<file path="src/rtl/pipeline_pkg.sv">
// rtl/pipeline_pkg.sv - shared constants, types and helpers for the RV32I pipeline
package pipeline_pkg;

    // Load/store funct3 encodings (size in [1:0], zero-extend flag in [2])
    localparam logic [2:0] F3_LB  = 3'b000;
    localparam logic [2:0] F3_LH  = 3'b001;
    localparam logic [2:0] F3_LW  = 3'b010;
    localparam logic [2:0] F3_LBU = 3'b100;
    localparam logic [2:0] F3_LHU = 3'b101;
    localparam logic [2:0] F3_SB  = 3'b000;
    localparam logic [2:0] F3_SH  = 3'b001;
    localparam logic [2:0] F3_SW  = 3'b010;

    typedef enum logic [1:0] {
        RES_ALU  = 2'd0,
        RES_LOAD = 2'd1,
        RES_PC4  = 2'd2
    } resultsrc_e;

    typedef enum logic {
        IDLE = 1'b0,
        WAIT = 1'b1
    } mem_state_e;

    // Halfwords need addr[0]=0, words need addr[1:0]=0; bytes are always aligned
    function automatic logic is_misaligned(input logic [2:0] funct3, input logic [1:0] addr_lo);
        case (funct3[1:0])
            2'b01:   is_misaligned = addr_lo[0];
            2'b10:   is_misaligned = (addr_lo != 2'b00);
            default: is_misaligned = 1'b0;
        endcase
    endfunction

endpackage

</file>
<file path="src/rtl/load_extend.sv">
// rtl/load_extend.sv - selects the loaded byte/half lane and sign/zero-extends it
module load_extend
    import pipeline_pkg::*;
(
    input  logic [31:0] rdata_i,
    input  logic [1:0]  addr_lo_i,
    input  logic [2:0]  funct3_i,
    output logic [31:0] data_o
);

    logic [7:0]  byte_sel;
    logic [15:0] half_sel;

    // Pick the addressed lane out of the 32-bit read word
    always_comb begin
        case (addr_lo_i)
            2'd0:    byte_sel = rdata_i[7:0];
            2'd1:    byte_sel = rdata_i[15:8];
            2'd2:    byte_sel = rdata_i[23:16];
            default: byte_sel = rdata_i[31:24];
        endcase
        half_sel = addr_lo_i[1] ? rdata_i[31:16] : rdata_i[15:0];
    end

    // Extend the selected lane according to the load flavour
    always_comb begin
        case (funct3_i)
            F3_LB:   data_o = {{24{byte_sel[7]}}, byte_sel};
            F3_LH:   data_o = {{16{half_sel[15]}}, half_sel};
            F3_LBU:  data_o = {24'd0, byte_sel};
            F3_LHU:  data_o = {16'd0, half_sel};
            F3_LW:   data_o = rdata_i;
            default: data_o = rdata_i;
        endcase
    end

endmodule

</file>
<file path="src/rtl/mem_wb_stage.sv">
// rtl/mem_wb_stage.sv - MEM stage data-memory access FSM plus MEM/WB pipeline register
module mem_wb_stage
    import pipeline_pkg::*;
#(
    parameter int unsigned TIMEOUT_CYCLES = 256
) (
    input  logic        clk_i,
    input  logic        rst_i,
    input  logic [31:0] aluresultM_i,
    input  logic [31:0] writedataM_i,
    input  logic [4:0]  rdM_i,
    input  logic [31:0] pcplus4M_i,
    input  logic [2:0]  funct3M_i,
    input  logic        memreadM_i,
    input  logic        memwriteM_i,
    input  logic        regwriteM_i,
    input  logic [1:0]  resultsrcM_i,
    output logic        dmem_req_o,
    output logic        dmem_we_o,
    output logic [31:0] dmem_addr_o,
    output logic [31:0] dmem_wdata_o,
    output logic [3:0]  dmem_be_o,
    input  logic [31:0] dmem_rdata_i,
    input  logic        dmem_ack_i,
    output logic        stallM_o,
    output logic        misalignM_o,
    output logic        faultM_o,
    output logic [31:0] readdataW_o,
    output logic [31:0] aluresultW_o,
    output logic [31:0] pcplus4W_o,
    output logic [4:0]  rdW_o,
    output logic        regwriteW_o,
    output logic [1:0]  resultsrcW_o
);

    localparam int unsigned CNT_W = $clog2(TIMEOUT_CYCLES + 1);

    mem_state_e       state_q;
    logic [CNT_W-1:0] cnt_q;

    logic        access;
    logic        misaligned;
    logic        aligned_access;
    logic        in_idle;
    logic        in_wait;
    logic        timeout_hit;
    logic [3:0]  lane_be;
    logic [31:0] lane_wdata;
    logic [31:0] load_data;

    logic [31:0] readdataW_q;
    logic [31:0] aluresultW_q;
    logic [31:0] pcplus4W_q;
    logic [4:0]  rdW_q;
    logic        regwriteW_q;
    logic [1:0]  resultsrcW_q;

    // State qualifiers are gated by rst_i so the request drops the instant reset rises
    assign access         = memreadM_i | memwriteM_i;
    assign misaligned     = access && is_misaligned(funct3M_i, aluresultM_i[1:0]);
    assign aligned_access = access && !misaligned;
    assign in_idle        = !rst_i && (state_q == IDLE);
    assign in_wait        = !rst_i && (state_q == WAIT);
    assign timeout_hit    = in_wait && !dmem_ack_i && (cnt_q == CNT_W'(TIMEOUT_CYCLES - 1));

    // The abandoned (timed-out) cycle releases the stall so the pipeline moves on
    assign dmem_req_o  = (in_idle && aligned_access) || in_wait;
    assign stallM_o    = dmem_req_o && !dmem_ack_i && !timeout_hit;
    assign misalignM_o = in_idle && misaligned;
    assign faultM_o    = timeout_hit;

    // Byte-enable mask and lane-replicated store data from access size and offset
    always_comb begin
        case (funct3M_i)
            F3_SB, F3_LBU: begin
                lane_be    = 4'b0001 << aluresultM_i[1:0];
                lane_wdata = {4{writedataM_i[7:0]}};
            end
            F3_SH, F3_LHU: begin
                lane_be    = 4'b0011 << aluresultM_i[1:0];
                lane_wdata = {2{writedataM_i[15:0]}};
            end
            F3_SW: begin
                lane_be    = 4'b1111;
                lane_wdata = writedataM_i;
            end
            default: begin
                lane_be    = 4'b1111;
                lane_wdata = writedataM_i;
            end
        endcase
    end

    assign dmem_we_o    = dmem_req_o && memwriteM_i;
    assign dmem_addr_o  = dmem_req_o ? {aluresultM_i[31:2], 2'b00} : 32'd0;
    assign dmem_be_o    = dmem_req_o ? lane_be : 4'b0000;
    assign dmem_wdata_o = dmem_we_o ? lane_wdata : 32'd0;

    load_extend u_load_extend (
        .rdata_i   (dmem_rdata_i),
        .addr_lo_i (aluresultM_i[1:0]),
        .funct3_i  (funct3M_i),
        .data_o    (load_data)
    );

    // Access FSM: wait for ack, count wait cycles, abandon on timeout
    always_ff @(posedge clk_i or posedge rst_i) begin
        if (rst_i) begin
            state_q <= IDLE;
            cnt_q   <= '0;
        end else begin
            case (state_q)
                IDLE: begin
                    cnt_q <= '0;
                    if (aligned_access && !dmem_ack_i) begin
                        state_q <= WAIT;
                    end
                end
                WAIT: begin
                    if (dmem_ack_i || timeout_hit) begin
                        state_q <= IDLE;
                        cnt_q   <= '0;
                    end else begin
                        cnt_q <= cnt_q + CNT_W'(1);
                    end
                end
                default: begin
                    state_q <= IDLE;
                    cnt_q   <= '0;
                end
            endcase
        end
    end

    // MEM/WB register: bubble while stalled or on a dropped access, else capture M values
    always_ff @(posedge clk_i or posedge rst_i) begin
        if (rst_i) begin
            readdataW_q  <= 32'd0;
            aluresultW_q <= 32'd0;
            pcplus4W_q   <= 32'd0;
            rdW_q        <= 5'd0;
            regwriteW_q  <= 1'b0;
            resultsrcW_q <= 2'd0;
        end else if (stallM_o || misalignM_o || faultM_o) begin
            regwriteW_q <= 1'b0;
        end else begin
            readdataW_q  <= load_data;
            aluresultW_q <= aluresultM_i;
            pcplus4W_q   <= pcplus4M_i;
            rdW_q        <= rdM_i;
            regwriteW_q  <= regwriteM_i;
            resultsrcW_q <= resultsrcM_i;
        end
    end

    assign readdataW_o  = readdataW_q;
    assign aluresultW_o = aluresultW_q;
    assign pcplus4W_o   = pcplus4W_q;
    assign rdW_o        = rdW_q;
    assign regwriteW_o  = regwriteW_q;
    assign resultsrcW_o = resultsrcW_q;

endmodule

</file>
<file path="config.mk">
export PLATFORM = ihp-sg13g2
export DESIGN_NAME = mem_wb_stage
export DESIGN_NICKNAME = d
export VERILOG_FILES = /design/src/rtl/pipeline_pkg.sv /design/src/rtl/load_extend.sv /design/src/rtl/mem_wb_stage.sv
export SDC_FILE = /design/constraint.sdc
export NUM_CORES = 1
export LEC_CHECK = 0
export ABC_AREA = 1
export BUFFER_PORTS_ARGS = -buffer_cell sg13g2_buf_2
export CAP_MARGIN = 20
export CORE_MARGIN = 20
export CORE_UTILIZATION = 30
export DETAILED_ROUTE_END_ITERATION = 12
export GPL_TIMING_DRIVEN = 1
export HOLD_SLACK_MARGIN = 0.1
export SLEW_MARGIN = 15
export SYNTH_ARGS = -nofsm -noshare
export SYNTH_HDL_FRONTEND = slang
export SYNTH_SLANG_ARGS = --single-unit
</file>
<file path="constraint.sdc">
create_clock -name clk_i -period 3.84 [get_ports clk_i]
set_input_delay 0.192 -clock clk_i [delete_from_list [all_inputs] [get_ports clk_i]]
set_output_delay 0.192 -clock clk_i [all_outputs]
set_load 0.03 [all_outputs]
</file>
<file path="ihp-sg13g2_excerpts/config.mk">
# Excerpt of ihp-sg13g2/config.mk
# A value set with ?= is a default, which the design's own settings replace.
export DONT_USE_CELLS += \
sg13g2_lgcp_1 \
sg13g2_sighold \
sg13g2_slgcp_1 \
sg13g2_dfrbp_2
export IO_PLACER_V ?= Metal2
export IO_PLACER_H ?= Metal3
export CORE_MARGIN ?= 17.5
export PLACE_DENSITY ?= 0.65
export MIN_ROUTING_LAYER    ?= Metal2
export MAX_ROUTING_LAYER    ?= Metal5
</file>
<file path="ihp-sg13g2_excerpts/tech.lef">
# Excerpt of ihp-sg13g2/lef/sg13g2_tech.lef
LAYER Metal2
  TYPE ROUTING ;
  DIRECTION VERTICAL ;
  PITCH 0.48 ;
  WIDTH 0.20 ;
END Metal2
LAYER Metal3
  TYPE ROUTING ;
  DIRECTION HORIZONTAL ;
  PITCH 0.42 ;
  WIDTH 0.20 ;
END Metal3
LAYER Metal4
  TYPE ROUTING ;
  DIRECTION VERTICAL ;
  PITCH 0.48 ;
  WIDTH 0.20 ;
END Metal4
LAYER Metal5
  TYPE ROUTING ;
  DIRECTION HORIZONTAL ;
  PITCH 0.42 ;
  WIDTH 0.20 ;
END Metal5
# Excerpt of ihp-sg13g2/lef/sg13g2_stdcell.lef
SITE CoreSite
  CLASS CORE ;
  SIZE 0.48 BY 3.78 ;
END CoreSite
</file>
<file path="ihp-sg13g2_excerpts/setRC.tcl">
# Excerpt of ihp-sg13g2/setRC.tcl
# kohm/um and pF/um, for estimates until the routed wires are extracted.
set_layer_rc -layer Metal2 -resistance 2.53519E-03 -capacitance 1.69121E-04
set_layer_rc -layer Metal3 -resistance 1.54329E-03 -capacitance 1.82832E-04
set_layer_rc -layer Metal4 -resistance 6.31424E-04 -capacitance 1.66454E-04
set_layer_rc -layer Metal5 -resistance 6.84051E-04 -capacitance 8.57431E-05
set_wire_rc -signal -resistance 2.07259E-03 -capacitance 1.73072E-04
set_wire_rc -clock -resistance 2.48603E-03 -capacitance 1.44812E-04
</file>
<file path="ihp-sg13g2_excerpts/cells.lib">
/* An excerpt, not the whole library; the values are those that the flow read. It holds, for a
   selection of cell families, the type with the most instances after synthesis (run 1). It also
   covers part of the worst setup path after synthesis (run 1). Some of that path's arcs have their
   delay table, with only the index points near the path's slews and loads. Other cells, attributes
   and tables are omitted. */
/* ihp-sg13g2/lib/sg13g2_stdcell_typ_1p20V_25C.lib */
library (sg13g2_stdcell_typ_1p20V_25C) {
  delay_model : table_lookup;
  capacitive_load_unit (1,pf);
  leakage_power_unit : "1pW";
  time_unit : "1ns";
  voltage_unit : "1V";
  input_threshold_pct_fall : 50;
  input_threshold_pct_rise : 50;
  nom_temperature : 25;
  nom_voltage : 1.2;
  output_threshold_pct_fall : 50;
  output_threshold_pct_rise : 50;
  slew_lower_threshold_pct_fall : 20;
  slew_lower_threshold_pct_rise : 20;
  slew_upper_threshold_pct_fall : 80;
  slew_upper_threshold_pct_rise : 80;
  operating_conditions (sg13g2_stdcell_typ_1p20V_25C) {
    process : 1;
    temperature : 25;
    voltage : 1.2;
  }
  lu_table_template (TIMING_DELAY_7x7ds1) {
    variable_1 : input_net_transition;
    variable_2 : total_output_net_capacitance;
  }
  cell (sg13g2_a21oi_1) {
    area : 9.072;
    cell_leakage_power : 114.477;
    pin (Y) {
      direction : "output";
      function : "!((A1*A2)+B1)";
    }
    pin (A1) {
      direction : "input";
      capacitance : 0.00301392;
    }
    pin (A2) {
      direction : "input";
      capacitance : 0.00304949;
    }
    pin (B1) {
      direction : "input";
      capacitance : 0.00287829;
    }
  }
  cell (sg13g2_buf_16) {
    area : 45.36;
    pin (X) {
      direction : "output";
      function : "A";
      timing () {
        related_pin : "A";
        timing_sense : positive_unate;
        timing_type : combinational;
        cell_rise (TIMING_DELAY_7x7ds1) {
          index_1 ("0.0186, 0.0966, 0.174");
          index_2 ("0.001, 0.3744, 0.624");
          values ( \
            "0.0559696, 0.129942, 0.174003", \
            "0.09361, 0.168776, 0.212744", \
            "0.118026, 0.195208, 0.238981" \
          );
        }
      }
    }
    pin (A) {
      direction : "input";
      capacitance : 0.0170499;
    }
  }
  cell (sg13g2_dfrbpq_1) {
    area : 48.9888;
    cell_leakage_power : 510.516;
    pin (Q) {
      direction : "output";
      function : "IQ";
    }
    pin (CLK) {
      direction : "input";
      capacitance : 0.00276968;
    }
    pin (D) {
      direction : "input";
      capacitance : 0.00141962;
    }
    pin (RESET_B) {
      direction : "input";
      capacitance : 0.00508666;
    }
    ff (IQ,IQN) {
      clear : "RESET_B'";
      clocked_on : "CLK";
      next_state : "D";
    }
  }
  cell (sg13g2_inv_1) {
    area : 5.4432;
    cell_leakage_power : 63.0032;
    pin (Y) {
      direction : "output";
      function : "!(A)";
      timing () {
        related_pin : "A";
        timing_sense : negative_unate;
        timing_type : combinational;
        cell_rise (TIMING_DELAY_7x7ds1) {
          index_1 ("0.0186, 0.0966, 0.174, 0.3294");
          index_2 ("0.0234, 0.039, 0.0648, 0.108, 0.18, 0.3");
          values ( \
            "0.0848969, 0.128137, 0.199515, 0.318905, 0.518173, 0.849492", \
            "0.127379, 0.172342, 0.243951, 0.363448, 0.563548, 0.894211", \
            "0.16103, 0.211237, 0.285953, 0.405855, 0.604919, 0.93662", \
            "0.213087, 0.276414, 0.363301, 0.491278, 0.693125, 1.02497" \
          );
        }
      }
    }
    pin (A) {
      direction : "input";
      capacitance : 0.00286745;
    }
  }
  cell (sg13g2_nand2_1) {
    area : 7.2576;
    cell_leakage_power : 81.2456;
    pin (Y) {
      direction : "output";
      function : "!(A*B)";
      timing () {
        related_pin : "A";
        timing_sense : negative_unate;
        timing_type : combinational;
        cell_rise (TIMING_DELAY_7x7ds1) {
          index_1 ("0.0186, 0.0966");
          index_2 ("0.001, 0.0234");
          values ( \
            "0.022718, 0.0868603", \
            "0.0437056, 0.129513" \
          );
        }
      }
    }
    pin (A) {
      direction : "input";
      capacitance : 0.00288593;
    }
    pin (B) {
      direction : "input";
      capacitance : 0.00297812;
    }
  }
  cell (sg13g2_nand4_1) {
    area : 10.8864;
    pin (Y) {
      direction : "output";
      function : "!(A*B*C*D)";
      timing () {
        related_pin : "C";
        timing_sense : negative_unate;
        timing_type : combinational;
        cell_fall (TIMING_DELAY_7x7ds1) {
          index_1 ("1.263, 2.5074");
          index_2 ("0.001, 0.0234");
          values ( \
            "0.231357, 0.56474", \
            "0.305536, 0.750595" \
          );
        }
      }
    }
    pin (A) {
      direction : "input";
      capacitance : 0.00287103;
    }
    pin (B) {
      direction : "input";
      capacitance : 0.00301034;
    }
    pin (C) {
      direction : "input";
      capacitance : 0.00302907;
    }
    pin (D) {
      direction : "input";
      capacitance : 0.00299934;
    }
  }
  cell (sg13g2_nor2_1) {
    area : 7.2576;
    pin (Y) {
      direction : "output";
      function : "!(A+B)";
      timing () {
        related_pin : "A";
        timing_sense : negative_unate;
        timing_type : combinational;
        cell_fall (TIMING_DELAY_7x7ds1) {
          index_1 ("0.0966, 0.174, 0.3294");
          index_2 ("0.001, 0.0234, 0.039");
          values ( \
            "0.0514367, 0.123247, 0.160424", \
            "0.0665129, 0.158645, 0.202051", \
            "0.0866908, 0.21205, 0.267323" \
          );
        }
      }
    }
    pin (A) {
      direction : "input";
      capacitance : 0.00304068;
    }
    pin (B) {
      direction : "input";
      capacitance : 0.00291906;
    }
  }
  cell (sg13g2_nor2b_1) {
    area : 9.072;
    cell_leakage_power : 130.258;
    pin (Y) {
      direction : "output";
      function : "!(A+!B_N)";
    }
    pin (A) {
      direction : "input";
      capacitance : 0.00292348;
    }
    pin (B_N) {
      direction : "input";
      capacitance : 0.00226593;
    }
  }
}
</file>
## Use of the excerpt's cells after synthesis (run 1)

Cells by type:

| cell type | count | total area (um^2) |
|---|---|---|
| nand2_1 | 233 | 1691.0 |
| dfrbpq_1 | 114 | 5584.7 |
| nor2b_1 | 41 | 372.0 |
| a21oi_1 | 40 | 362.9 |
| inv_1 | 34 | 185.1 |
| nor2_1 | 17 | 123.4 |
| buf_16 | 7 | 317.5 |
| nand4_1 | 1 | 10.9 |
| other types (18) | 311 | 3101.9 |
| all cells | 798 | 11749.3 |

## Slew, load and delay along the worst setup path after synthesis (run 1)

OpenSTA, ideal clock, no wires.

- Path kind: input to register
- Arrival at the input port: 0.1920 ns

Arc by arc:

| cell type | timing arc | edge in and out | input transition (ns) | load (pF) | cell delay (ns) |
|---|---|---|---|---|---|
| inv_1 | A -> Y | fall -> rise | 0.0000 | 0.5842 | 1.6237 |
| nand4_1 | C -> Y | rise -> fall | 2.3533 | 0.0028 | 0.3313 |
| inv_1 | A -> Y | fall -> rise | 0.2926 | 0.0330 | 0.2379 |
| nor2_1 | A -> Y | rise -> fall | 0.1916 | 0.0036 | 0.0797 |
| buf_4 | A -> X | fall -> fall | 0.0528 | 0.0157 | 0.0891 |
| nand2_2 | B -> Y | fall -> rise | 0.0282 | 0.0087 | 0.0390 |
| buf_8 | A -> X | rise -> rise | 0.0327 | 0.0473 | 0.0809 |
| buf_16 | A -> X | rise -> rise | 0.0373 | 0.1157 | 0.0878 |
| buf_16 | A -> X | rise -> rise | 0.0431 | 0.0568 | 0.0789 |
| nand2_2 | A -> Y | rise -> fall | 0.0291 | 0.0028 | 0.0347 |
| nand2_1 | A -> Y | fall -> rise | 0.0368 | 0.0014 | 0.0289 |

- Arrival time: 2.9040 ns
- Required time: 3.7212 ns
- Slack: 0.8173 ns

==> reports/summary.md, run 1 <==
## Global routing
• **number of antenna violations at the first check in global routing** 0
• **leftover overflow at the end of global routing** 0
• **number of global-route vias before repair** 7,234
• **pin count of the biggest net entering global routing** 17
• **Global Route Usage Sum** 8.66%
• **global-route wire length before repair** 55,000 um

## STA
• **worst relative slew slack** 87.5%
• **setup repair after global routing missed its margin** false
• **Max Slew Vio Count** 0
• **final hold violations** 0
• **pins over their fanout limit** 1
• **min Tclk post-route** 2.30 ns
• **measured slew at the worst slew-check pin** 0.313 ns
• **Tcrit/Tclk final** 59.9%
• **Hold WS** 0.120 ns
• **Setup Skew** 0.0104 ns
• **fin worst setup slack** 1.54 ns
• **sum of negative setup slack** 0 ns
• **Finish-stage setup viols** 0
• **peak clock frequency supported by timing** 0.434 GHz

## Layout
• **highest-count cells in the layout ignoring fill and taps** sg13g2_buf_2 (318), sg13g2_nand2_1 (233), sg13g2_nand3_1 (132)
• **Post-layout nets** 1,419
• **post-route cell area** 17,200 sq um
• **number of diodes** 0
• **total of fill cells in the finished design** 2,325
• **most common cell after layout, fill and taps aside** sg13g2_buf_2
• **total area of sequential cells** 5580 sq um
• **ratio of cells with drive above 1 in the final layout** 33.9%
• **fin cells** 1,287
• **combined area of the multi-input logic cells** 5080 sq um
• **synthesis-to-layout area growth** 46.6%

## Die
• **tap cell count** 0
• **height of the die** 238 um
• **Placeable Area** 38,000 sq um
• **starting density of the core** 30.9%
• **number of cell rows** 51
• **boundary pin count** 321
• **Die Outline Area** 56,600 sq um
• **horizontal extent of the die** 238 um

## Run status
• **run status** finished, violations left
• **failing checks** max-fanout violations

## Route
• **DRC violation count after routing** 0
• **DRC violation total after the first TritonRoute iteration** 401
• **detailed-router iteration count before antenna repair** 5
• **Vias per Instance** 5.50
• **DR vias** 7,073
• **DRT antenna net count** 0
• **Post-Route WL** 37,900 um
• **drt wl/cell** 29.4 um

## Setup path
• **category of the worst setup path capture point** register
• **highest fanout seen on the critical path** 8
• **delay of the slowest cell on the worst path** 0.20 ns
• **worst reg2reg path depth** 13
• **required time of the critical path** 4.09 ns
• **register-to-register setup slack** 1.54 ns
• **capture point of the worst path** aluresultW_o[11]$_DFFE_PP0N_
• **critical path startpoint category** register
• **reg2reg end** aluresultW_o[11]$_DFFE_PP0N_
• **launch instance of the worst register-to-register path** cnt_q[0]$_DFF_PP0_
• **library cell contributing the largest single delay on the critical path** sg13g2_dfrbpq_1
• **Critical Path Source** cnt_q[0]$_DFF_PP0_
• **critical path arrival** 2.55 ns
• **startpoint-to-endpoint class of the critical path** reg2reg
• **worst-path cell chain** nand2_2 -> nor3_2 -> nand3_1 -> nor3_2 -> nand3_1 -> nand3_1 -> buf_1 -> buf_1 -> buf_1 -> buf_1 -> buf_1 -> nand3_1 -> nand2_1
• **most used cell, CP** sg13g2_buf_1

## Clock tree
• **cell chosen for the clock root** sg13g2_buf_8
• **number of buffers created by CTS** 49
• **latest clock arrival within the worst-skew pair** 0.37 ns
• **H-tree depth reported by CTS** 5
• **clock sink count** 114
• **worst-case clock buffer depth** 3
• **CTS tree** done
• **clock input transition at the sequential cells of the worst setup and hold paths** 0.02 ns

## Synth
• **proportion of synthesized chip area in sequential cells** 47.5%
• **total standard cell area after synthesis** 11,800 sq um
• **cells after synthesis** 798
• **flop and latch count out of synthesis** 114
• **synth unique cells** 26
• **Avg Inst Size Synth** 14.7 sq um
• **count of yosys warnings during synthesis** 1

## Placement
• **Setup WS pre-CTS** 1.56 ns
• **number of port buffers** 318
• **DP HPWL** 29,500 um
• **cell area after placement** 14,500 sq um
• **Placed Cells** 1,151
• **routability congestion estimate** 0.633

## Worst hold path
• **startpoint of the tightest hold check path** dmem_rdata_i[1]
• **HP Class** in2reg

## Job
• **Maximum Capacitance Violations** 0

## Pwr
• **largest vdd supply drop** 4.50 mV
• **Static Leakage** 1430 nW
• **power per unit of standard cell area** 245 nW/um^2

==> worst min path at each step <==
stage,slack [ns],to,cells past startpoint
final,0.12,readdataW_o[1]$_DFFE_PP0N_,5
after detailed placement,0.27,cnt_q[0]$_DFF_PP0_,1
after global placement,0.27,cnt_q[0]$_DFF_PP0_,1
after global routing,0.12,readdataW_o[1]$_DFFE_PP0N_,5
after CTS,0.10,readdataW_o[1]$_DFFE_PP0N_,5
after floorplan,0.26,cnt_q[0]$_DFF_PP0_,1
==> registers in the layout, indices dropped and copies added, names as in the netlist <==
| register | count |
|---|---|
| aluresultW_o | 32 |
| cnt_q | 9 |
| pcplus4W_o | 32 |
| rdW_o | 5 |
| readdataW_o | 32 |
| regwriteW_o | 1 |
| resultsrcW_o | 2 |
| state_q | 1 |
==> report_power, final <==
| group | switching, mW | internal [mW] | total, mW |
|---|---|---|---|
| clock | 0.492 | 1.24 | 1.74 |
| combinational | 0.419 | 0.259 | 0.678 |
| sequential | 0.0517 | 1.75 | 1.80 |
| total | 0.962 | 3.25 | 4.22 |
==> synthesized netlist by cell type <==
library cell / number / area [sq um]
sg13g2_nor3_2: 2 / 32.7
sg13g2_a21oi_2: 1 / 14.5
sg13g2_buf_4: 6 / 87.1
sg13g2_nand2_1: 233 / 1690
sg13g2_buf_8: 6 / 142
sg13g2_tielo: 1 / 7.26
sg13g2_inv_1: 34 / 185
sg13g2_mux2_1: 3 / 54.4
sg13g2_dfrbpq_1: 114 / 5580
sg13g2_buf_16: 7 / 318
sg13g2_nand4_1: 1 / 10.9
sg13g2_buf_2: 15 / 136
sg13g2_a22oi_1: 19 / 206
sg13g2_buf_1: 26 / 189
sg13g2_nand2b_1: 6 / 54.4
sg13g2_o21ai_1: 15 / 136
sg13g2_nor2_2: 1 / 10.9
sg13g2_a21oi_1: 40 / 363
sg13g2_inv_2: 3 / 21.8
sg13g2_nand2_2: 62 / 675
sg13g2_nor2b_1: 41 / 372
sg13g2_nor3_1: 8 / 72.6
sg13g2_a21o_1: 4 / 50.8
sg13g2_nand3_1: 132 / 1200
sg13g2_nor2_1: 17 / 123
sg13g2_xor2_1: 1 / 14.5
==> cells by family after synthesis <==
group | count (synthesis) | synth area share, %
multiplexers | 3 | 0.463
other | 1 | 0.0618
AND/OR/NAND/NOR | 503 | 36.1
AO/OA/AOI/OAI | 79 | 6.56
buffers and inverters | 97 | 9.17
flip-flops | 114 | 47.5
XOR/XNOR | 1 | 0.124
==> through the flow <==
stage | total power [mW] | utilization, %
after floorplan | 2.21 | -
after global placement | 2.44 | 38.0
after detailed placement | 2.44 | 38.0
after CTS | 4.23 | 45.3
after global routing | 4.36 | 45.3
final | 4.22 | 45.3
==> critical path, delay by kind of cell, from the launching register on <==
kind,cells,cell delay (ns)
AND/OR/NAND/NOR,8,1.03
flip-flops,1,0.20
buffers and inverters,5,0.96
==> layer usage <==
layer / routed length [um] / GRT usage [%] / vias up
Metal4: 1180 / 0 / 0
Metal3: 17600 / 14.4 / 180
Metal1: - / - / 3648
Metal5: 0 / 0 / -
Metal2: 19100 / 20.9 / 3245
==> timing repair <==
action / CTS / global route
hold buffers: 73 / 0
resized for setup: 0 / 0
setup buffers: 0 / 0
hold endpoints to repair: 76 / 0
==> cell type report <==
cell class | instances | share of cell area [%]
Inverter | 37 | 1.20
Sequential cell | 114 | 32.4
Clock inverter | 14 | 0.442
Multi-Input combinational cell | 586 | 29.5
Timing Repair Buffer | 485 | 27.6
Clock buffer | 49 | 8.73
Tie cell | 2 | 0.0843
Power figures use the tool's default switching activity.
==> run 2: changes to the inputs <==
==> constraint.sdc (replaced) <==
create_clock -name clk_i -period 2.3 [get_ports clk_i]
set_input_delay 0.115 -clock clk_i [delete_from_list [all_inputs] [get_ports clk_i]]
set_output_delay 0.115 -clock clk_i [all_outputs]
set_load 0.03 [all_outputs]
==> run 2 against run 1 <==
Against the previous run:
- the flow still finishes with violations (max-fanout violations)
- register-to-register slack worse by 1.1 ns
- global-route usage increased by 0.30 points
- clock power grew 66%
- critical path type is now in2out
- critical endpoint is now dmem_addr_o[6]
==> reports/summary.md, run 2 (same netlist as run 1, synthesis figures left out) <==
## STA
• **Setup Skew** 0.0149 ns, +0.00452 ns
• **Finish-stage setup viols** 0, unchanged
• **measured slew at the worst slew-check pin** 0.416 ns, +0.103 ns
• **worst relative slew slack** 83.4%, -4.1 points
• **min Tclk post-route** 2.06 ns
• **final hold violations** 0, unchanged
• **sum of negative setup slack** 0 ns, unchanged
• **Tcrit/Tclk final** 89.4%
• **Hold WS** 0.119 ns, -0.000993 ns
• **setup repair after global routing missed its margin** false
• **peak clock frequency supported by timing** 0.486 GHz
• **pins over their fanout limit** 1, unchanged
• **Max Slew Vio Count** 0, unchanged

## Layout
• **highest-count cells in the layout ignoring fill and taps** sg13g2_buf_2 (323), sg13g2_nand2_1 (233), sg13g2_nand3_1 (132)
• **Post-layout nets** 1,459, +2.8%
• **fraction of the core area covered by cells at the end of the flow** 46.8%, +1.5 points
• **ratio of cells with drive above 1 in the final layout** 33.3%, -0.57 points
• **fin cells** 1,327, +3.1%
• **synthesis-to-layout area growth** 51.3%
• **most common cell after layout, fill and taps aside** sg13g2_buf_2
• **number of diodes** 0, unchanged

## Die
• **tap cell count** 0, unchanged
• **boundary pin count** 321, unchanged
• **Placeable Area** 38,000 sq um, unchanged
• **height of the die** 238 um, unchanged
• **number of cell rows** 51, unchanged
• **Die Outline Area** 56,600 sq um, unchanged
• **horizontal extent of the die** 238 um, unchanged
• **starting density of the core** 30.9%, unchanged

## Setup path
• **critical path startpoint category** primary input
• **required time of the critical path** 2.18 ns, -1.91 ns
• **highest fanout seen on the critical path** 8, unchanged
• **startpoint-to-endpoint class of the critical path** in2out
• **category of the worst setup path capture point** output port
• **critical path arrival** 1.94 ns, -0.61 ns

## Pwr
• **largest vdd supply drop** 28.3 mV, +530%
• **Static Leakage** 1410 nW, -1.8%
• **power per unit of standard cell area** 398 nW/um^2, +62%

## Run status
• **run status** finished, violations left
• **failing checks** max-fanout violations

## Route
• **DR vias** 7,237, +2.3%
• **DRC violation count after routing** 0, unchanged
• **DRC violation total after the first TritonRoute iteration** 367, -8.5%
• **detailed-router iteration count before antenna repair** 5, unchanged
• **Post-Route WL** 38,600 um, +1.9%
• **DRT antenna net count** 0, unchanged
• **drt wl/cell** 29.1 um, -1.2%
• **Vias per Instance** 5.45, -0.77%

## Placement
• **number of port buffers** 318, unchanged
• **DP HPWL** 29,900 um, +1.2%
• **routability congestion estimate** 0.640, +1.1%
• **Placed Cells** 1,163, +1.0%

## Global routing
• **number of antenna violations at the first check in global routing** 0, unchanged
• **global-route wire length before repair** 57,400 um, +4.3%
• **pin count of the biggest net entering global routing** 17, unchanged
• **leftover overflow at the end of global routing** 0, unchanged
• **Global Route Usage Sum** 8.96%, +0.30 points
• **number of global-route vias before repair** 7,547, +4.3%

## Job
• **Maximum Capacitance Violations** 0, unchanged

## Clock tree
• **latest clock arrival within the worst-skew pair** 0.37 ns, about the same
• **cell chosen for the clock root** sg13g2_buf_8
• **CTS tree** done
• **clock input transition at the sequential cells of the worst setup and hold paths** 0.02 ns, about the same
• **H-tree depth reported by CTS** 5, unchanged
• **count of buffers added by post-CTS timing repair for setup** 0, unchanged
• **worst-case clock buffer depth** 3, unchanged
• **number of buffers created by CTS** 49, unchanged
• **clock sink count** 114, unchanged

## Worst hold path
• **HP Class** in2reg

## run 2: changes by cell type in the layout (fill, tap and decap cells not counted)
| cell | delta |
|---|---|
| sg13g2_buf_1 | +7 |
| sg13g2_buf_2 | +5 |
| sg13g2_dlygate4sd3_1 | +28 |
| sg13g2_inv_1 | -1 |
| sg13g2_inv_2 | +1 |
## run 2: power breakdown
part	switching [mW]	total [mW]	internal (mW)
Combinational	0.713	1.18	0.466
Clock	0.807	2.88	2.07
Sequential	0.0872	3.01	2.92
## run 2: timing repair
item / 4_1_cts / 5_1_grt
hold buffers: 101 / 0
hold endpoints to repair: 100 / 0
gates resized for setup: 0 / 0
## run 2: worst max-delay path, stage by stage
cell and delay [ns]:
sg13g2_dlygate4sd3_1 0.37, sg13g2_buf_2 0.13, sg13g2_inv_1 0.12, sg13g2_nand2_1 0.09, sg13g2_nand2_1 0.04, sg13g2_o21ai_1 0.06, sg13g2_nand2b_1 0.12, sg13g2_a21oi_2 0.13
sg13g2_inv_1 0.22, sg13g2_buf_2 0.15, sg13g2_buf_1 0.13, sg13g2_nor2b_1 0.11, sg13g2_buf_2 0.14
## run 2: metrics by stage
stage | power [mW] | setup slack, ns | cell area, sq um
floorplan | 3.67 | 0.286 | 11800
global placement | 4.08 | 0.463 | 14600
detailed placement | 4.09 | 0.420 | 14600
CTS | 7.10 | 0.241 | 17800
global route | 7.33 | 0.0348 | 17800
finish | 7.07 | 0.243 | 17800
## run 2: path summary, 6_finish.rpt
kind / slack (ns) / cells past startpoint / start / end
setup / recovery: 0.24 / 13 / aluresultM_i[1] / dmem_addr_o[6]
hold / removal: 0.12 / 5 / dmem_rdata_i[9] / readdataW_o[9]$_DFFE_PP0N_
setup reg to reg: 0.42 / 13 / cnt_q[0]$_DFF_PP0_ / rdW_o[0]$_DFFE_PP0N_
hold reg to reg: 0.28 / 1 / cnt_q[0]$_DFF_PP0_ / cnt_q[0]$_DFF_PP0_
max in group asynchronous: 1.20 / 7 / rst_i / readdataW_o[21]$_DFFE_PP0N_
min in group asynchronous: 0.24 / 3 / rst_i / readdataW_o[4]$_DFFE_PP0N_
## run 2: final cells by class
cell class / count / area, sq um
Clock buffer: 49 / 1500
Clock inverter: 14 / 76.2
Fill cell: 2279 / 20300
Inverter: 37 / 209
Multi-Input combinational cell: 586 / 5080
Sequential cell: 114 / 5580
Tie cell: 2 / 14.5
Timing Repair Buffer: 525 / 5310
## run 2: layer usage
metal   vias to the layer above  wire (um)  global-route usage, %
Metal1                     3730          -                      -
Metal2                     3343      19900                   22.1
Metal3                      164      17600                   14.4
Metal4                        0       1050                  0.168
Metal5                        -          0                      0
==> run 3: changes to the inputs <==
--- a/config.mk
+++ b/config.mk
@@ -5,7 +5,6 @@
 export SDC_FILE = /design/constraint.sdc
 export NUM_CORES = 1
 export LEC_CHECK = 0
-export ABC_AREA = 1
 export BUFFER_PORTS_ARGS = -buffer_cell sg13g2_buf_2
 export CAP_MARGIN = 20
 export CORE_MARGIN = 20
==> run 3 against run 2 <==
Against the previous run:
- the flow still finishes with violations (max-fanout violations)
- area after synthesis shrank 8.8%
- clock power barely moved
- setup slack better by 0.27 ns
- wire length fell by 6.2%
- clock skew down 0.0099 ns
- largest cell class unchanged
- total power fell by 0.56%
- core utilization rose by 2.0 points
- final cell count down 16%
- critical path type is now in2reg
- sequential share of layout area up 1.4 points
- count of clock-buffer cells in the layout is the same
- non-clock buffer count fell by 22
- first-iteration DRC count is 14% lower
==> reports/summary.md, run 3 <==
## Pwr
• **cell internal pwr** 5.48 mW, +0.33%
• **largest vdd supply drop** 10.4 mV, -63%
• **Net Sw Frac** 22.0%, -0.69 points
• **power per unit of standard cell area** 413 nW/um^2, +3.8%
• **relative contribution of sequential cells to total power** 42.3%, -0.3 points
• **fraction of power consumed by combinational cells** 16.6%, about the same
• **Static Leakage** 1280 nW, -8.7%
• **power spent charging and discharging nets** 1.55 mW, -3.6%
• **clock network fraction of total power** 41.1%, +0.3 points

## Layout
• **number of diodes** 0, unchanged
• **post-route cell area** 17,000 sq um, -4.2%
• **most common cell after layout, fill and taps aside** sg13g2_buf_2
• **Post-layout nets** 1,244, -15%
• **total of fill cells in the finished design** 1,940, -15%
• **synthesis-to-layout area growth** 59.1%
• **highest-count cells in the layout ignoring fill and taps** sg13g2_buf_2 (321), sg13g2_dfrbpq_1 (114), sg13g2_dlygate4sd3_1 (108)
• **ratio of cells with drive above 1 in the final layout** 34.1%, +0.77 points

## Setup path
• **category of the worst setup path capture point** register
• **highest fanout seen on the critical path** 8, unchanged
• **required time of the critical path** 2.55 ns, +0.37 ns
• **startpoint-to-endpoint class of the critical path** in2reg
• **critical path startpoint category** primary input
• **register-to-register setup slack** 0.52 ns, +0.10 ns
• **critical path arrival** 2.04 ns, +0.10 ns

## STA
• **peak clock frequency supported by timing** 0.558 GHz, +15%
• **Max Slew Vio Count** 0, unchanged
• **Tcrit/Tclk final** 77.9%, -12 points
• **sum of negative setup slack** 0 ns, unchanged
• **min Tclk post-route** 1.79 ns, -0.266 ns
• **final hold violations** 0, unchanged
• **Finish-stage setup viols** 0, unchanged
• **measured slew at the worst slew-check pin** 0.377 ns, -0.0389 ns
• **Setup Skew** 0.00502 ns, -0.00990 ns
• **setup repair after global routing missed its margin** false
• **pins over their fanout limit** 1, unchanged
• **worst relative slew slack** 85.0%, +1.6 points

## Placement
• **DP HPWL** 26,800 um, -10%
• **cell area after placement** 13,700 sq um, -5.9%
• **number of port buffers** 318, unchanged
• **routability congestion estimate** 0.637, -0.47%

## Route
• **drt wl/cell** 32.5 um, +12%
• **DR vias** 6,274, -13%
• **Metal2 Routed Length** 17,400 um, -13%
• **DRC violation count after routing** 0, unchanged
• **detailed-router iteration count before antenna repair** 4, -1
• **DR WL Metal4** 714 um, -32%
• **Metal3 Routed Length** 18,100 um, +2.7%
• **DRT antenna net count** 0, unchanged
• **Vias per Instance** 5.64, +3.5%
• **Post-Route WL** 36,200 um, -6.2%
• **DRC violation total after the first TritonRoute iteration** 316, -14%

## Global routing
• **global-route wire length before repair** 51,300 um, -11%
• **number of global-route vias before repair** 6,575, -13%
• **number of antenna violations at the first check in global routing** 0, unchanged
• **Global Route Usage Sum** 8.90%, -0.056 points
• **pin count of the biggest net entering global routing** 17, unchanged
• **leftover overflow at the end of global routing** 0, unchanged

## Clock tree
• **number of buffers created by CTS** 49, unchanged
• **clock sink count** 114, unchanged
• **H-tree depth reported by CTS** 5, unchanged
• **cts-stage hold buffer count** 108, +6.9%
• **CTS tree** done
• **count of buffers added by post-CTS timing repair for setup** 0, unchanged
• **cell chosen for the clock root** sg13g2_buf_8
• **worst-case clock buffer depth** 3, unchanged
• **latest clock arrival within the worst-skew pair** 0.37 ns, about the same
• **post_cts resized** 0, unchanged
• **clock input transition at the sequential cells of the worst setup and hold paths** 0.03 ns, about the same

## Synth
• **commonest register cell after synthesis** sg13g2_dfrbpq_1
• **ranking of synthesized cells by instance count** sg13g2_dfrbpq_1 (114), sg13g2_mux2_1 (73), sg13g2_a21oi_1 (63)
• **synth unique cells** 30, +15%
• **flop and latch count out of synthesis** 114, unchanged
• **count of yosys warnings during synthesis** 1, unchanged
• **most frequently used cell type in the post-synthesis netlist** sg13g2_dfrbpq_1
• **leading post-synthesis cells by cell area** sg13g2_dfrbpq_1 (52%), sg13g2_mux2_1 (12%), sg13g2_a21oi_1 (5.3%), sg13g2_and2_1 (4.1%), sg13g2_nand2_1 (4.1%)
• **cells after synthesis** 591, -26%
• **Avg Inst Size Synth** 18.1 sq um, +23%
• **Synth top area share** 52.1%, +4.6 points
• **total standard cell area after synthesis** 10,700 sq um, -8.8%
• **Yosys top cell by area** sg13g2_dfrbpq_1
• **proportion of synthesized chip area in sequential cells** 52.1%, +4.6 points

## Die
• **tap cell count** 0, unchanged
• **horizontal extent of the die** 229 um, -3.8%
• **height of the die** 229 um, -3.8%
• **Die Outline Area** 52,400 sq um, -7.4%
• **boundary pin count** 321, unchanged
• **number of cell rows** 49, -3.9%
• **starting density of the core** 30.7%, -0.23 points
• **Placeable Area** 34,900 sq um, -8.1%

## Run status
• **failing checks** max-fanout violations
• **run status** finished, violations left

## Job
• **Maximum Capacitance Violations** 0, unchanged

## Worst hold path
• **HP Class** in2reg

[run 3: changes by cell type after synthesis, sizes merged, moves of 22 or more]
cell / change
a21oi: +22
and2: +49
inv: -24
mux2: +70
nand2: -235
nand3: -127
nor2b: -30
o21ai: +22
[run 3: final cells by class]
type	count	area, sq um	share of cell area (%)
clock buffer	49	1500	8.83
clock inverter	14	76.2	0.447
inverter	13	76.2	0.447
multi-input combinational	417	4550	26.7
sequential	114	5580	32.8
tie	2	14.5	0.0852
timing repair buffer	503	5240	30.7
[run 3: logic make-up (layout without fill, tap and decap cells)]
kind of cell	after synthesis	count (layout)	share of synthesized area (%)
xor gates and xnor gates	9	9	1.22
buffers and inverters	59	579	5.33
muxes	76	76	13.4
other	1	2	0.0677
and+or+nand+nor	204	204	16.1
DFF	114	114	52.1
AOI/OAI and AO/OA	128	128	11.7
[run 3: power groups by stage]
stage                     clock network, mW  registers (mW)  logic (mW)
after detailed placement                  0            2.99        1.03
after CTS                              2.92            2.97        1.15
final                                  2.89            2.97        1.17
after global placement                    0            2.98        1.02
after global routing                   3.03            2.99        1.24
after floorplan                           0            3.17       0.415
[run 3: path summary, 6_finish.rpt]
check / start / endpoint / cells after the start
setup / recovery: dmem_ack_i / readdataW_o[4]$_DFFE_PP0N_ / 11
hold / removal: funct3M_i[2] / readdataW_o[12]$_DFFE_PP0N_ / 4
setup reg to reg: state_q$_DFF_PP0_ / readdataW_o[4]$_DFFE_PP0N_ / 9
hold reg to reg: readdataW_o[11]$_DFFE_PP0N_ / readdataW_o[11]$_DFFE_PP0N_ / 2
max in group asynchronous: rst_i / aluresultW_o[6]$_DFFE_PP0N_ / 7
min in group asynchronous: rst_i / readdataW_o[24]$_DFFE_PP0N_ / 3
[run 3: per-stage QoR]
| step | power (mW) | hold WS [ns] | cells | utilization [%] | worst slack (ns) |
|---|---|---|---|---|---|
| after floorplan | 3.58 | 0.174 | 592 | - | 0.542 |
| after global placement | 4.01 | 0.272 | 941 | 39.2 | 0.783 |
| after detailed placement | 4.01 | 0.275 | 941 | 39.2 | 0.762 |
| after CTS | 7.05 | 0.130 | 1112 | 48.8 | 0.517 |
| after global routing | 7.26 | 0.137 | 1112 | 48.8 | 0.298 |
| final | 7.03 | 0.143 | 1112 | 48.8 | 0.509 |
[run 3: worst max-delay path, stage by stage]
cell,delay [ns]
sg13g2_dlygate4sd3_1,0.36
sg13g2_buf_2,0.10
sg13g2_a21oi_1,0.09
sg13g2_o21ai_1,0.06
sg13g2_nor2_1,0.25
sg13g2_buf_4,0.21
sg13g2_buf_1,0.15
sg13g2_buf_1,0.18
sg13g2_a21oi_1,0.06
sg13g2_a22oi_1,0.07
sg13g2_dlygate4sd3_1,0.38
[run 3: per-layer routing]
layer	GRT usage, %	vias up	share of wire [%]
Metal4	0.0506	0	2.0
Metal2	20.5	2975	48
Metal3	15.6	145	50
Metal1	-	3154	-
Metal5	0	-	0
